<file path="src/rtl/cell_plotter_if.sv">
// Request/pixel bundle between a glyph source and the cell plotter.
// The plotter's pixel outputs are meant to drive the vga stage directly.
interface cell_plotter_if;
    logic        start;
    logic [7:0]  pos_in;
    logic [31:0] bitmap;
    logic [2:0]  fg;
    logic [2:0]  bg;
    logic        transp;
    logic [7:0]  x;
    logic [6:0]  y;
    logic [7:0]  pos;
    logic [2:0]  colour;
    logic        plot;
    logic        busy;
    logic        done;
    logic        err;

    modport master (
        output start, pos_in, bitmap, fg, bg, transp,
        input  x, y, pos, colour, plot, busy, done, err
    );

    modport slave (
        input  start, pos_in, bitmap, fg, bg, transp,
        output x, y, pos, colour, plot, busy, done, err
    );
endinterface

</file>
<file path="src/rtl/cell_plotter.sv">
// Sweeps a 4x8 glyph into one cell position, one registered pixel per clock,
// in row-major order, then pulses done. Out-of-range positions pulse err.
module cell_plotter #(
    parameter int unsigned CELL_W  = 4,
    parameter int unsigned CELL_H  = 8,
    parameter int unsigned MAX_POS = 45
) (
    input logic           clock,
    input logic           reset,
    cell_plotter_if.slave bus
);
    localparam int unsigned NPIX = CELL_W * CELL_H;
    localparam logic [4:0]  LAST = 5'(NPIX - 1);

    typedef enum logic [1:0] {IDLE, DRAW, DONE} state_t;

    state_t      state, state_n;
    logic [4:0]  i, i_n;
    logic [7:0]  pos_l, pos_l_n;
    logic [31:0] bmp_l, bmp_l_n;
    logic [2:0]  fg_l, fg_l_n, bg_l, bg_l_n;
    logic        transp_l, transp_l_n;

    logic [7:0]  x_r, x_n;
    logic [6:0]  y_r, y_n;
    logic [7:0]  pos_r, pos_n;
    logic [2:0]  colour_r, colour_n;
    logic        plot_r, plot_n;
    logic        busy_r, busy_n;
    logic        done_r, done_n;
    logic        err_r, err_n;

    always_ff @(posedge clock or posedge reset) begin
        if (reset) state <= IDLE;
        else       state <= state_n;
    end

    always_comb begin
        state_n    = state;
        i_n        = i;
        pos_l_n    = pos_l;
        bmp_l_n    = bmp_l;
        fg_l_n     = fg_l;
        bg_l_n     = bg_l;
        transp_l_n = transp_l;
        x_n        = x_r;
        y_n        = y_r;
        pos_n      = pos_r;
        colour_n   = colour_r;
        plot_n     = 1'b0;
        done_n     = 1'b0;
        err_n      = 1'b0;
        case (state)
            IDLE: begin
                if (bus.start) begin
                    if (bus.pos_in < 8'(MAX_POS)) begin
                        pos_l_n    = bus.pos_in;
                        bmp_l_n    = bus.bitmap;
                        fg_l_n     = bus.fg;
                        bg_l_n     = bus.bg;
                        transp_l_n = bus.transp;
                        i_n        = '0;
                        state_n    = DRAW;
                    end else begin
                        err_n = 1'b1;
                    end
                end
            end
            DRAW: begin
                x_n      = 8'(32'(i) % CELL_W);
                y_n      = 7'(32'(i) / CELL_W);
                pos_n    = pos_l;
                colour_n = bmp_l[i] ? fg_l : bg_l;
                plot_n   = bmp_l[i] | ~transp_l;
                // Counter parks on the last pixel so it can never wrap into an extra plot.
                if (i == LAST) state_n = DONE;
                else           i_n     = i + 5'd1;
            end
            DONE: begin
                done_n  = 1'b1;
                state_n = IDLE;
            end
            default: state_n = IDLE;
        endcase
        busy_n = (state_n != IDLE);
    end

    always_ff @(posedge clock or posedge reset) begin
        if (reset) begin
            i        <= '0;
            pos_l    <= '0;
            bmp_l    <= '0;
            fg_l     <= '0;
            bg_l     <= '0;
            transp_l <= 1'b0;
            x_r      <= '0;
            y_r      <= '0;
            pos_r    <= '0;
            colour_r <= '0;
            plot_r   <= 1'b0;
            busy_r   <= 1'b0;
            done_r   <= 1'b0;
            err_r    <= 1'b0;
        end else begin
            i        <= i_n;
            pos_l    <= pos_l_n;
            bmp_l    <= bmp_l_n;
            fg_l     <= fg_l_n;
            bg_l     <= bg_l_n;
            transp_l <= transp_l_n;
            x_r      <= x_n;
            y_r      <= y_n;
            pos_r    <= pos_n;
            colour_r <= colour_n;
            plot_r   <= plot_n;
            busy_r   <= busy_n;
            done_r   <= done_n;
            err_r    <= err_n;
        end
    end

    assign bus.x      = x_r;
    assign bus.y      = y_r;
    assign bus.pos    = pos_r;
    assign bus.colour = colour_r;
    assign bus.plot   = plot_r;
    assign bus.busy   = busy_r;
    assign bus.done   = done_r;
    assign bus.err    = err_r;
endmodule

</file>
<file path="src/flat_wrapper.sv">
// flat-port wrapper written by rule: the top's interface ports become plain ports
module cell_plotter_flat 
#(
    parameter int unsigned CELL_W  = 4,
    parameter int unsigned CELL_H  = 8,
    parameter int unsigned MAX_POS = 45
)
  (clock, reset, bus_start, bus_pos_in, bus_bitmap, bus_fg, bus_bg, bus_transp, bus_x, bus_y, bus_pos, bus_colour, bus_plot, bus_busy, bus_done, bus_err);
  cell_plotter_if bus_i ();
  input logic clock;
  input logic reset;
  input wire logic [$bits(bus_i.start)-1:0] bus_start;
  input wire logic [$bits(bus_i.pos_in)-1:0] bus_pos_in;
  input wire logic [$bits(bus_i.bitmap)-1:0] bus_bitmap;
  input wire logic [$bits(bus_i.fg)-1:0] bus_fg;
  input wire logic [$bits(bus_i.bg)-1:0] bus_bg;
  input wire logic [$bits(bus_i.transp)-1:0] bus_transp;
  output wire logic [$bits(bus_i.x)-1:0] bus_x;
  output wire logic [$bits(bus_i.y)-1:0] bus_y;
  output wire logic [$bits(bus_i.pos)-1:0] bus_pos;
  output wire logic [$bits(bus_i.colour)-1:0] bus_colour;
  output wire logic [$bits(bus_i.plot)-1:0] bus_plot;
  output wire logic [$bits(bus_i.busy)-1:0] bus_busy;
  output wire logic [$bits(bus_i.done)-1:0] bus_done;
  output wire logic [$bits(bus_i.err)-1:0] bus_err;
  assign bus_i.start = bus_start;
  assign bus_i.pos_in = bus_pos_in;
  assign bus_i.bitmap = bus_bitmap;
  assign bus_i.fg = bus_fg;
  assign bus_i.bg = bus_bg;
  assign bus_i.transp = bus_transp;
  assign bus_x = bus_i.x;
  assign bus_y = bus_i.y;
  assign bus_pos = bus_i.pos;
  assign bus_colour = bus_i.colour;
  assign bus_plot = bus_i.plot;
  assign bus_busy = bus_i.busy;
  assign bus_done = bus_i.done;
  assign bus_err = bus_i.err;
  cell_plotter #(.CELL_W(CELL_W), .CELL_H(CELL_H), .MAX_POS(MAX_POS)) u_core (.clock(clock), .reset(reset), .bus(bus_i));
endmodule
</file>
<file path="config.mk">
export PLATFORM = asap7
export DESIGN_NAME = cell_plotter_flat
export DESIGN_NICKNAME = d
export VERILOG_FILES = /design/src/rtl/cell_plotter_if.sv /design/src/rtl/cell_plotter.sv /design/src/flat_wrapper.sv
export SDC_FILE = /design/constraint.sdc
export NUM_CORES = 1
export LEC_CHECK = 0
export BUFFER_PORTS_ARGS = -buffer_cell BUFx2_ASAP7_75t_R
export CAP_MARGIN = 10
export CORE_UTILIZATION = 56
export CORNER = WC
export DETAILED_ROUTE_END_ITERATION = 8
export PLACE_DENSITY = 0.92
export SLEW_MARGIN = 40
export SYNTH_ARGS = -nofsm -noshare
export SYNTH_HDL_FRONTEND = slang
export SYNTH_SLANG_ARGS = --single-unit
</file>
<file path="constraint.sdc">
# times in ps, capacitances in fF
create_clock -name clock -period 560 [get_ports clock]
set_input_delay 112 -clock clock [delete_from_list [all_inputs] [get_ports clock]]
set_output_delay 112 -clock clock [all_outputs]
set_load 2 [all_outputs]
</file>
==> results of run 1 <==
[flip-flops by register name, indices dropped and copies added (netlist names)]
signal / flops
u_core.bg_l: 3
u_core.bus.done: 1
u_core.bus.plot: 1
u_core.fg_l: 3
u_core.bus.colour: 3
u_core.bus.pos: 8
u_core.i: 5
u_core.bmp_l: 32
u_core.transp_l: 1
u_core.state: 2
u_core.bus.y: 3
u_core.bus.err: 1
u_core.pos_l: 8
u_core.bus.x: 2
u_core.bus.busy: 1
[synth_stat cells]
library cell | instances | share of area, %
DFFASRHQNx1 | 74 | 53
NAND2x1 | 65 | 11
OA21x2 | 59 | 11
INVx1 | 40 | 3.3
BUFx2 | 17 | 2.3
AND2x2 | 15 | 2.5
AO21x1 | 15 | 2.5
BUFx3 | 10 | 1.6
OA211x2 | 10 | 2.2
AOI221x1 | 7 | 2.7
OR3x1 | 7 | 1.2
AND3x1 | 6 | 0.99
AND4x1 | 4 | 0.77
AOI21x1 | 3 | 0.66
BUFx6f | 3 | 0.82
BUFx12f | 2 | 0.99
NAND2x2 | 2 | 0.55
NOR2x1 | 2 | 0.33
AND5x1 | 1 | 0.22
AO221x1 | 1 | 0.27
AO221x2 | 1 | 0.30
AO32x1 | 1 | 0.22
OAI21x1 | 1 | 0.22
OR2x2 | 1 | 0.16
OR4x1 | 1 | 0.19
TIEHIx1 | 1 | 0.082
TIELOx1 | 1 | 0.082
[stage by stage]
| stage | hold WS (ps) | cell area, sq um |
|---|---|---|
| after floorplan | 81.2 | 56.7 |
| after global placement | 88.6 | 61.4 |
| after detailed placement | 88.5 | 61.4 |
| after CTS | 31.2 | 62.7 |
| after global routing | 21.8 | 63.3 |
| final | 31.7 | 63.3 |
[layer usage]
metal | GRT usage, % | vias to the layer above
M7 | 0 | -
M1 | - | 1329
M4 | 3.19 | 54
M6 | 0 | 0
M3 | 16.2 | 220
M5 | 4.15 | 0
M2 | 18.1 | 1914
[kinds of logic after synthesis]
family	count (synthesis)
buffers and inverters	72
and+or+nand+nor	104
other	2
AOI/OAI and AO/OA	98
DFF	74
[worst register-to-register path, stage delays in order, from the launching register on]
cell,delay (ps)
DFFASRHQNx1,105
BUFx2,71
NAND2x1,24
OA211x2,59
OR3x1,45
AO221x1,70
AND4x1,43
AOI221x1,23
[layout by cell type, fill, tap and decap left out, types with 2 or more instances in the layout]
master,instances
BUFx2,84
DFFASRHQNx1,74
TIEHIx1,74
NAND2x1,65
OA21x2,59
INVx1,39
AND2x2,15
AO21x1,15
OA211x2,10
TIELOx1,10
OR3x1,7
AOI221x1,7
AND3x1,6
AND4x1,4
INVx4,4
AOI21x1,3
NOR2x1,2
NAND2x2,2
INVx3,2
BUFx6f,2
[area by class of cell]
type	count	area, sq um	share of cell area, %
Clock buffer	10	0.729	1.15
Multi-Input combinational cell	202	20.1	31.8
Tap cell	70	2.04	3.22
Timing Repair Buffer	79	6.39	10.1
Clock inverter	6	0.510	0.806
Tie cell	84	3.67	5.80
Sequential cell	74	28.1	44.3
Inverter	40	1.79	2.83
[power by group]
part           internal, uW  switching [uW]
combinational           125             114
clock                  18.5            44.8
sequential              194            34.8
total                   337             193
[final timing paths]
check,startpoint,end,slack (ps),depth (start not counted)
max,u_core.i[0]$_DFFE_PP0P_,u_core.bus.colour[0]$_DFFE_PP0P_,88,7
max in group asynchronous,reset,u_core.bmp_l[30]$_DFFE_PP0P_,406,5
min,reset,u_core.pos_l[4]$_DFFE_PP0P_,32,3
max reg2reg,u_core.i[0]$_DFFE_PP0P_,u_core.bus.colour[0]$_DFFE_PP0P_,88,7
min in group clock,bus_bitmap[0],u_core.bmp_l[0]$_DFFE_PP0P_,34,2
min reg2reg,u_core.bus.x[1]$_DFFE_PP0P_,u_core.bus.x[1]$_DFFE_PP0P_,88,1
==> out/results.txt, run 1 <==
Syn Std Cell Area - 53.1 sq um
Finished Layout Cells - 565
CP Max Fanout - 16
Post-Synthesis Cells - 350
Fin crit period - 472 ps
Floorplan core area - 91.3 sq um
Hold Buf Count CTS - 0
Post-synthesis xor/xnor area fraction - 0%
Worst skew pair latency - 100 ps
Critical Path, Cell by Cell - BUFx2 > NAND2x1 > OA211x2 > OR3x1 > AO221x1 > AND4x1 > AOI221x1
Power Density - 8380 nW/um^2
Adder-Cell Fraction of Synth Area - 0%
Share of layout cells above drive strength 1 - 37.2%
Hold Fails Final Rpt - 0
Slew @ Worst Pin - 157 ps
Number of remaining DRC errors - 0
Number of CTS-inserted buffers - 9
Fin Clk Skew - 11.0 ps
Worst setup margin - 87.5 ps
Clock sink count - 74
F_max - 2.12 GHz
PostCTS Resize Cnt - 0
Simple-Gate Fraction of Synth Area - 17.5%
CTS Root Cell - BUFx2
Worst path max stage delay - 105 ps
Setup_tns - 0 ps
Relative slew margins - 51.0%
First-pass GRT wire length - 1490 microns
Setup Fix Bufs, Post-CTS - 0
Initial DRC Count - 109
Largest family of logic cells by synthesized area - compound AO/OA/AOI/OAI gates
Yosys cell types - 27
HP Class - in -> async
Antenna-violating nets left - 0
Floorplan die height - 11.7 microns
Vias in the first global route - 3289
Chip Width - 11.7 microns
WL M2 - 298 microns
RSZ-0062 raised after global routing - no
Placer Congestion - 0.521
Port bufs - 69
GRT Util Overall - 8.38%
Maxcap violations - 0
DR top layer - M5
Critical-path top delay cell - DFFASRHQNx1
VDD IR max - 2.75 mV
Syn_area_per_cell - 0.152 sq um
Pre-CTS setup slack - 61.8 ps
CP Class - reg -> reg
Fillers - 502
1st-pass router iterations - 2
Crit path max-delay family - compound AO/OA/AOI/OAI gates
Critical Path RT - 627 ps
Longest Clk Path Bufs - 2
Detail Route M3 WL - 454 microns
Overflow left after global routing - 0
Yosys reg bits - 74
Sequential fraction of the synthesis area - 52.8%
WL per Instance - 1.62 microns
Warnings, synthesis - 1
M4 Routed Length - 109 microns
Power consumption - 531 uW
Final wirelength - 915 microns
Final number of setup-violating endpoints - 0
H-Tree Depth - 3
Initial Utilization - 58.1%
Dpl cells - 546
Crit path buffers/inverters - 1
Clk slew on worst S/H paths - 63 ps
Ports - 80
Largest net degree at the start of global routing - 57
NumNets Final - 540
Row count - 35
Compound-Gate Fraction of Synth Area - 20.4%
Crit end category - register
Critical path arrival - 539 ps
Via count - 3517
Vias/cell - 6.22
Syn-to-layout area delta - 19.2%
Period utilization - 84.4%
Fin util - 69.3%
Antenna diodes - 0
Leakage power - 0.547 uW
Startpoint Class - register
CTS tree - built
DP Wirelength - 671 microns
Die ar. - 138 sq um
Status - completed
Pins Over Slew Limit - 0
No activity file was read; power rests on OpenSTA's default activity.
==> inputs of run 2 (changes only) <==
- CORE_UTILIZATION: 56 -> 51
- PLACE_DENSITY: 0.92 -> 0.88
- clock period: 560 -> 380 ps (I/O delays scaled with it)
==> out/results.txt, run 2 (same netlist as run 1, synthesis figures left out) <==
Status - finished, violations left
Failing checks - setup timing
Syn-to-layout area delta - 42.0%
Worst skew pair latency - 102 ps (+2 ps)
Clk slew on worst S/H paths - 68 ps (+5 ps)
Number of CTS-inserted buffers - 9 (unchanged)
Critical path arrival - 515 ps (-24 ps)
CTS tree - built
Final wirelength - 1200 microns (+31%)
Most common cell after layout, fill and taps aside - BUFx2
CP Max Fanout - 12 (-4)
Fin Clk Skew - 10.1 ps (-0.896 ps)
CP Class - reg -> reg
M4 Routed Length - 135 microns (+24%)
Critical-path top delay cell - DFFASRHQNx1
Share of layout cells above drive strength 1 - 54.5% (+17 points)
Startpoint Class - register
Largest net degree at the start of global routing - 32 (-44%)
WL per Instance - 1.82 microns (+13%)
Dpl cells - 576 (+5.5%)
DP Wirelength - 718 microns (+7.0%)
Power Density - 11700 nW/um^2 (+40%)
RSZ-0062 raised after global routing - yes
Maxcap violations - 0 (unchanged)
Fin crit period - 444 ps (-28.1 ps)
Biggest register - u_core.bmp_l
Worst path max stage delay - 115 ps (+10 ps)
Crit path buffers/inverters - 1 (unchanged)
Floorplan core area - 101 sq um (+11%)
GRT Util Overall - 9.49% (+1.1 points)
FF+latch area - 28.1 sq um (unchanged)
Reg2reg setup slack - -64 ps (-152 ps)
Vias in the first global route - 3865 (+18%)
Placer Congestion - 0.566 (+8.7%)
F_max - 2.25 GHz (+6.3%)
Initial DRC Count - 101 (-7.3%)
Finished Layout Cells - 658 (+16%)
H-Tree Depth - 3 (unchanged)
Slew @ Worst Pin - 111 ps (-46.3 ps)
Die ar. - 149 sq um (+8.1%)
Area of the multi-input gates - 22.6 sq um (+12%)
Vias/cell - 6.17 (-0.93%)
Fin util - 74.4% (+5.0 points)
WL M2 - 376 microns (+26%)
Fillers - 415 (-17%)
Clock sink count - 74 (unchanged)
Period utilization - 117% (+33 points)
Antenna-violating nets left - 0 (unchanged)
Antenna diodes - 0 (unchanged)
Final number of setup-violating endpoints - 58 (+58)
Largest register FFs - 32 (unchanged)
Crit path max-delay family - compound AO/OA/AOI/OAI gates
Critical Path RT - 451 ps (-176 ps)
Initial Utilization - 52.4% (-5.8 points)
Ports - 80 (unchanged)
CTS Root Cell - BUFx2
Floorplan die height - 12.2 microns (+4.0%)
Port bufs - 69 (unchanged)
Leakage power - 0.791 uW (+45%)
Number of remaining DRC errors - 0 (unchanged)
HP Class - in -> async
Final hold slack - 9.58 ps (-22.2 ps)
Crit end category - register
Hold Fails Final Rpt - 0 (unchanged)
Via count - 4058 (+15%)
Row count - 37 (+5.7%)
Longest Clk Path Bufs - 2 (unchanged)
Overflow left after global routing - 0 (unchanged)
Pre-CTS setup slack - -62.6 ps (-124 ps)
Pins Over Slew Limit - 0 (unchanged)
Critical Path, Cell by Cell - BUFx6f > NAND2x1 > OA211x2 > OR3x1 > AO221x2 > AND4x1 > AOI221x1
Worst setup margin - -64.3 ps (-152 ps)
VDD IR max - 5.21 mV (+89%)
Chip Width - 12.2 microns (+4.0%)
NumNets Final - 629 (+16%)
1st-pass router iterations - 4 (+2)
Relative slew margins - 65.4% (+14 points)
First-pass GRT wire length - 1840 microns (+24%)
Most frequent cells in the layout - 147 x BUFx2, 74 x DFFASRHQNx1, 74 x TIEHIx1
Detail Route M3 WL - 652 microns (+44%)
[run 2: cell types whose count changed in the layout (fill, tap and decap cells not counted), moves of 2 or more]
cell / change
BUFx12f: +15
BUFx2: +63
BUFx3: +7
BUFx6f: +4
INVx1: -2
INVx2: +2
INVx4: -2
INVx6: +2
NAND2x1: -41
NAND2x2: +41
[run 2: cell type report]
type,count,area share [%]
clock inverter,7,0.870
timing repair buffer,168,21.0
multi-input combinational,202,29.9
sequential,74,37.2
tap,74,2.86
clock buffer,9,0.870
inverter,40,2.40
tie,84,4.87
[run 2: path summary, 6_finish.rpt]
check	from	endpoint	depth (start not counted)
max	u_core.i[0]$_DFFE_PP0P_	u_core.bus.colour[2]$_DFFE_PP0P_	7
min	reset	u_core.bg_l[1]$_DFFE_PP0P_	3
max reg2reg	u_core.i[0]$_DFFE_PP0P_	u_core.bus.colour[2]$_DFFE_PP0P_	7
min reg2reg	u_core.bus.x[1]$_DFFE_PP0P_	u_core.bus.x[1]$_DFFE_PP0P_	1
max in group asynchronous	reset	u_core.bmp_l[10]$_DFFE_PP0P_	4
min in group clock	bus_bitmap[14]	u_core.bmp_l[14]$_DFFE_PP0P_	3
[run 2: repair_timing]
item                       CTS  global route
hold endpoints to repair    62             3
setup endpoints to repair   54            56
cloned                       7             2
pin swaps                    4             7
gates resized for setup     55            52
setup buffers                9            10
hold buffers                43             3
[run 2: tightest hold or removal path, cell delays in order]
cell	delay (ps)
BUFx2	23
BUFx2	29
INVx3	41
[run 2: per-stage QoR]
step | instance area (sq um) | power (uW) | setup TNS (ps)
after floorplan | 57.3 | 658 | -681
after global placement | 64.2 | 718 | -2663
after detailed placement | 64.2 | 724 | -2761
after CTS | 72.7 | 848 | -1105
after global routing | 75.4 | 911 | -2233
final | 75.4 | 884 | -1961
[run 2: per-layer routing]
| layer | part of all wire [%] | vias to the layer above | global-route usage [%] |
|---|---|---|---|
| M7 | 0 | - | 0 |
| M6 | 0 | 0 | 0 |
| M5 | 3.0 | 0 | 3.10 |
| M4 | 11 | 53 | 2.59 |
| M3 | 54 | 329 | 20.1 |
| M2 | 31 | 2169 | 20.7 |
| M1 | - | 1507 | - |
[run 2: where the power goes]
group	leakage, uW	total (uW)	switching (uW)	internal, uW
sequential	0.196	346	60.8	285
clock	0.0194	99.6	71.8	27.8
combinational	0.576	438	197	240
total	0.791	884	330	553
==> inputs of run 3 (changes only) <==
- CORE_MARGIN: not set -> 1
- SETUP_SLACK_MARGIN: not set -> 2.0
==> out/results.txt, run 3 (same netlist as run 1, synthesis figures left out) <==
Final number of setup-violating endpoints - 54 (-6.9%)
Critical-path top delay cell - DFFASRHQNx1
Power Density - 11800 nW/um^2 (+0.59%)
Switching Share - 36.3% (-1.0 points)
Vias in the first global route - 3809 (-1.4%)
CTS tree - built
Fin crit period - 435 ps (-9.82 ps)
First-pass GRT wire length - 1750 microns (-5.1%)
Startpoint Class - register
Slew @ Worst Pin - 112 ps (+1.20 ps)
Syn-to-layout area delta - 41.8%
Gate power share - 49.3% (-0.3 points)
Antenna diodes - 0 (unchanged)
H-Tree Depth - 3 (unchanged)
NumNets Final - 626 (-0.48%)
Status - finished, violations left
Most common cell after layout, fill and taps aside - BUFx2
Fin Clk Skew - 10.1 ps (+0.0590 ps)
RSZ-0062 raised after global routing - yes
DP Wirelength - 734 microns (+2.1%)
Row count - 37 (unchanged)
DR top layer - M5
Leakage power - 0.776 uW (-1.9%)
Area of the multi-input gates - 22.7 sq um (+0.78%)
Relative slew margins - 65.1% (-0.37 points)
Number of remaining DRC errors - 0 (unchanged)
Chip Width - 12.2 microns (unchanged)
Crit end category - register
Vias/cell - 6.01 (-2.6%)
Overflow left after global routing - 0 (unchanged)
WL M2 - 347 microns (-7.7%)
Worst skew pair latency - 101 ps (-2 ps)
Pre-CTS setup slack - -60.0 ps (+2.59 ps)
Worst path max stage delay - 112 ps (-4 ps)
Initial Utilization - 52.4% (unchanged)
Fillers - 419 (+0.96%)
Critical Path, Cell by Cell - BUFx6f > NAND2x1 > OA211x2 > OR3x1 > AO221x2 > AND4x1 > AOI221x1
1st-pass router iterations - 4 (unchanged)
Most frequent cells in the layout - 145 x BUFx2, 74 x DFFASRHQNx1, 74 x TIEHIx1
Net switching power - 322 uW (-2.4%)
Maxcap violations - 0 (unchanged)
Share of layout cells above drive strength 1 - 54.2% (-0.24 points)
Critical Path RT - 451 ps (about the same)
M4 Routed Length - 128 microns (-5.2%)
Placer Congestion - 0.564 (-0.35%)
Int Power - 565 uW (+2.1%)
Sequential group share of total power - 38.9% (-0.3 points)
FF-to-FF End - u_core.bus.colour[1]$_DFFE_PP0P_
Largest register FFs - 32 (unchanged)
CP Class - reg -> reg
Worst Reg2Reg Path Length in Cells - 7 (unchanged)
CP Max Fanout - 13 (+1)
Clk slew on worst S/H paths - 67 ps (about the same)
Longest Clk Path Bufs - 2 (unchanged)
Period utilization - 114% (-2.6 points)
Pins Over Slew Limit - 0 (unchanged)
F_max - 2.30 GHz (+2.3%)
Floorplan core area - 101 sq um (unchanged)
Antenna-violating nets left - 0 (unchanged)
Initial DRC Count - 58 (-43%)
Final wirelength - 1110 microns (-7.8%)
Clock sink count - 74 (unchanged)
Hold Fails Final Rpt - 0 (unchanged)
HP Class - in -> async
Failing checks - setup timing
FF+latch area - 28.1 sq um (unchanged)
Detail Route M3 WL - 585 microns (-10%)
Clk pwr share - 11.8% (+0.5 points)
Port bufs - 69 (unchanged)
Largest net degree at the start of global routing - 30 (-6.3%)
Floorplan die height - 12.2 microns (unchanged)
Ports - 80 (unchanged)
GRT Util Overall - 8.93% (-0.56 points)
Critical path arrival - 505 ps (-10 ps)
Number of CTS-inserted buffers - 9 (unchanged)
Die ar. - 149 sq um (unchanged)
Via count - 3934 (-3.1%)
CTS Root Cell - BUFx2
Worst setup margin - -54.5 ps (+9.82 ps)
Post-Place Cell Area - 64.3 sq um (+0.16%)
VDD IR max - 5.40 mV (+3.6%)
Final cell area excluding filler cells - 75.3 sq um (-0.17%)
Biggest register - u_core.bmp_l
WL per Instance - 1.69 microns (-7.3%)
Reg2reg setup slack - -55 ps (+10 ps)
Reg-to-Reg Start - u_core.i[0]$_DFFE_PP0P_
run 3: critical path, delay by kind of cell (launching register included):
| kind | cells | cell delay, ps |
|---|---|---|
| simple gates | 3 | 97 |
| flops | 1 | 112 |
| buf+inv | 1 | 45 |
| compound gates | 3 | 148 |
run 3: area by class of cell:
| class | count | area share [%] |
|---|---|---|
| flip-flops and latches | 74 | 37.3 |
| clock inverters | 6 | 1.05 |
| multi-input cells | 202 | 30.2 |
| well taps | 74 | 2.87 |
| repair buffers | 165 | 20.2 |
| inverters | 40 | 2.40 |
| clock buffers | 10 | 1.14 |
| tie cells | 84 | 4.88 |
run 3: worst max path at each step:
| stage | cells past startpoint | from | end | slack [ps] |
|---|---|---|---|---|
| 6_report | 7 | u_core.i[0]$_DFFE_PP0P_ | u_core.bus.colour[1]$_DFFE_PP0P_ | -55 |
| 5_1_grt | 7 | u_core.i[0]$_DFFE_PP0P_ | u_core.bus.colour[0]$_DFFE_PP0P_ | -63 |
| 4_1_cts | 7 | u_core.i[0]$_DFFE_PP0P_ | u_core.bus.colour[1]$_DFFE_PP0P_ | -50 |
| 3_5_place_dp | 7 | bus_pos_in[3] | u_core.bmp_l[8]$_DFFE_PP0P_ | -60 |
| 3_3_place_gp | 7 | bus_pos_in[3] | u_core.bmp_l[11]$_DFFE_PP0P_ | -57 |
| 2_1_floorplan | 6 | u_core.i[2]$_DFFE_PP0P_ | u_core.bus.colour[0]$_DFFE_PP0P_ | -31 |
run 3: power by group through the flow:
stage / clock network (uW) / logic [uW] / registers (uW)
global placement: 0 / 382 / 338
detailed placement: 0 / 388 / 340
global route: 112 / 457 / 349
finish: 105 / 438 / 345
CTS: 104 / 418 / 342
floorplan: 0 / 322 / 337
run 3: repair_timing:
action / in CTS / in global routing
endpoints found under the setup margin: 54 / 67
setup buffers: 7 / 5
pin swaps: 2 / 12
hold buffers: 30 / 16
endpoints found under the hold margin: 51 / 16
gates cloned: 7 / 0
resized for setup: 70 / 26
run 3: routing by layer:
metal | vias to the layer above | GRT usage (%)
M7 | - | 0
M6 | 0 | 0
M5 | 0 | 2.49
M4 | 53 | 3.53
M3 | 278 | 18.6
M2 | 2102 | 19.1
M1 | 1501 | -
run 3: stage by stage:
step                instances  hold WS [ps]  power, uW  utilization (%)  TNS, ps
finish                    655          12.7        888             74.2    -1689
global placement          577          86.2        720             63.4    -2668
detailed placement        577          86.8        728             63.4    -2785
CTS                       637        0.0583        865             71.8     -975
floorplan                 432          81.2        658                -     -681
global route              655          5.89        918             74.2    -2006
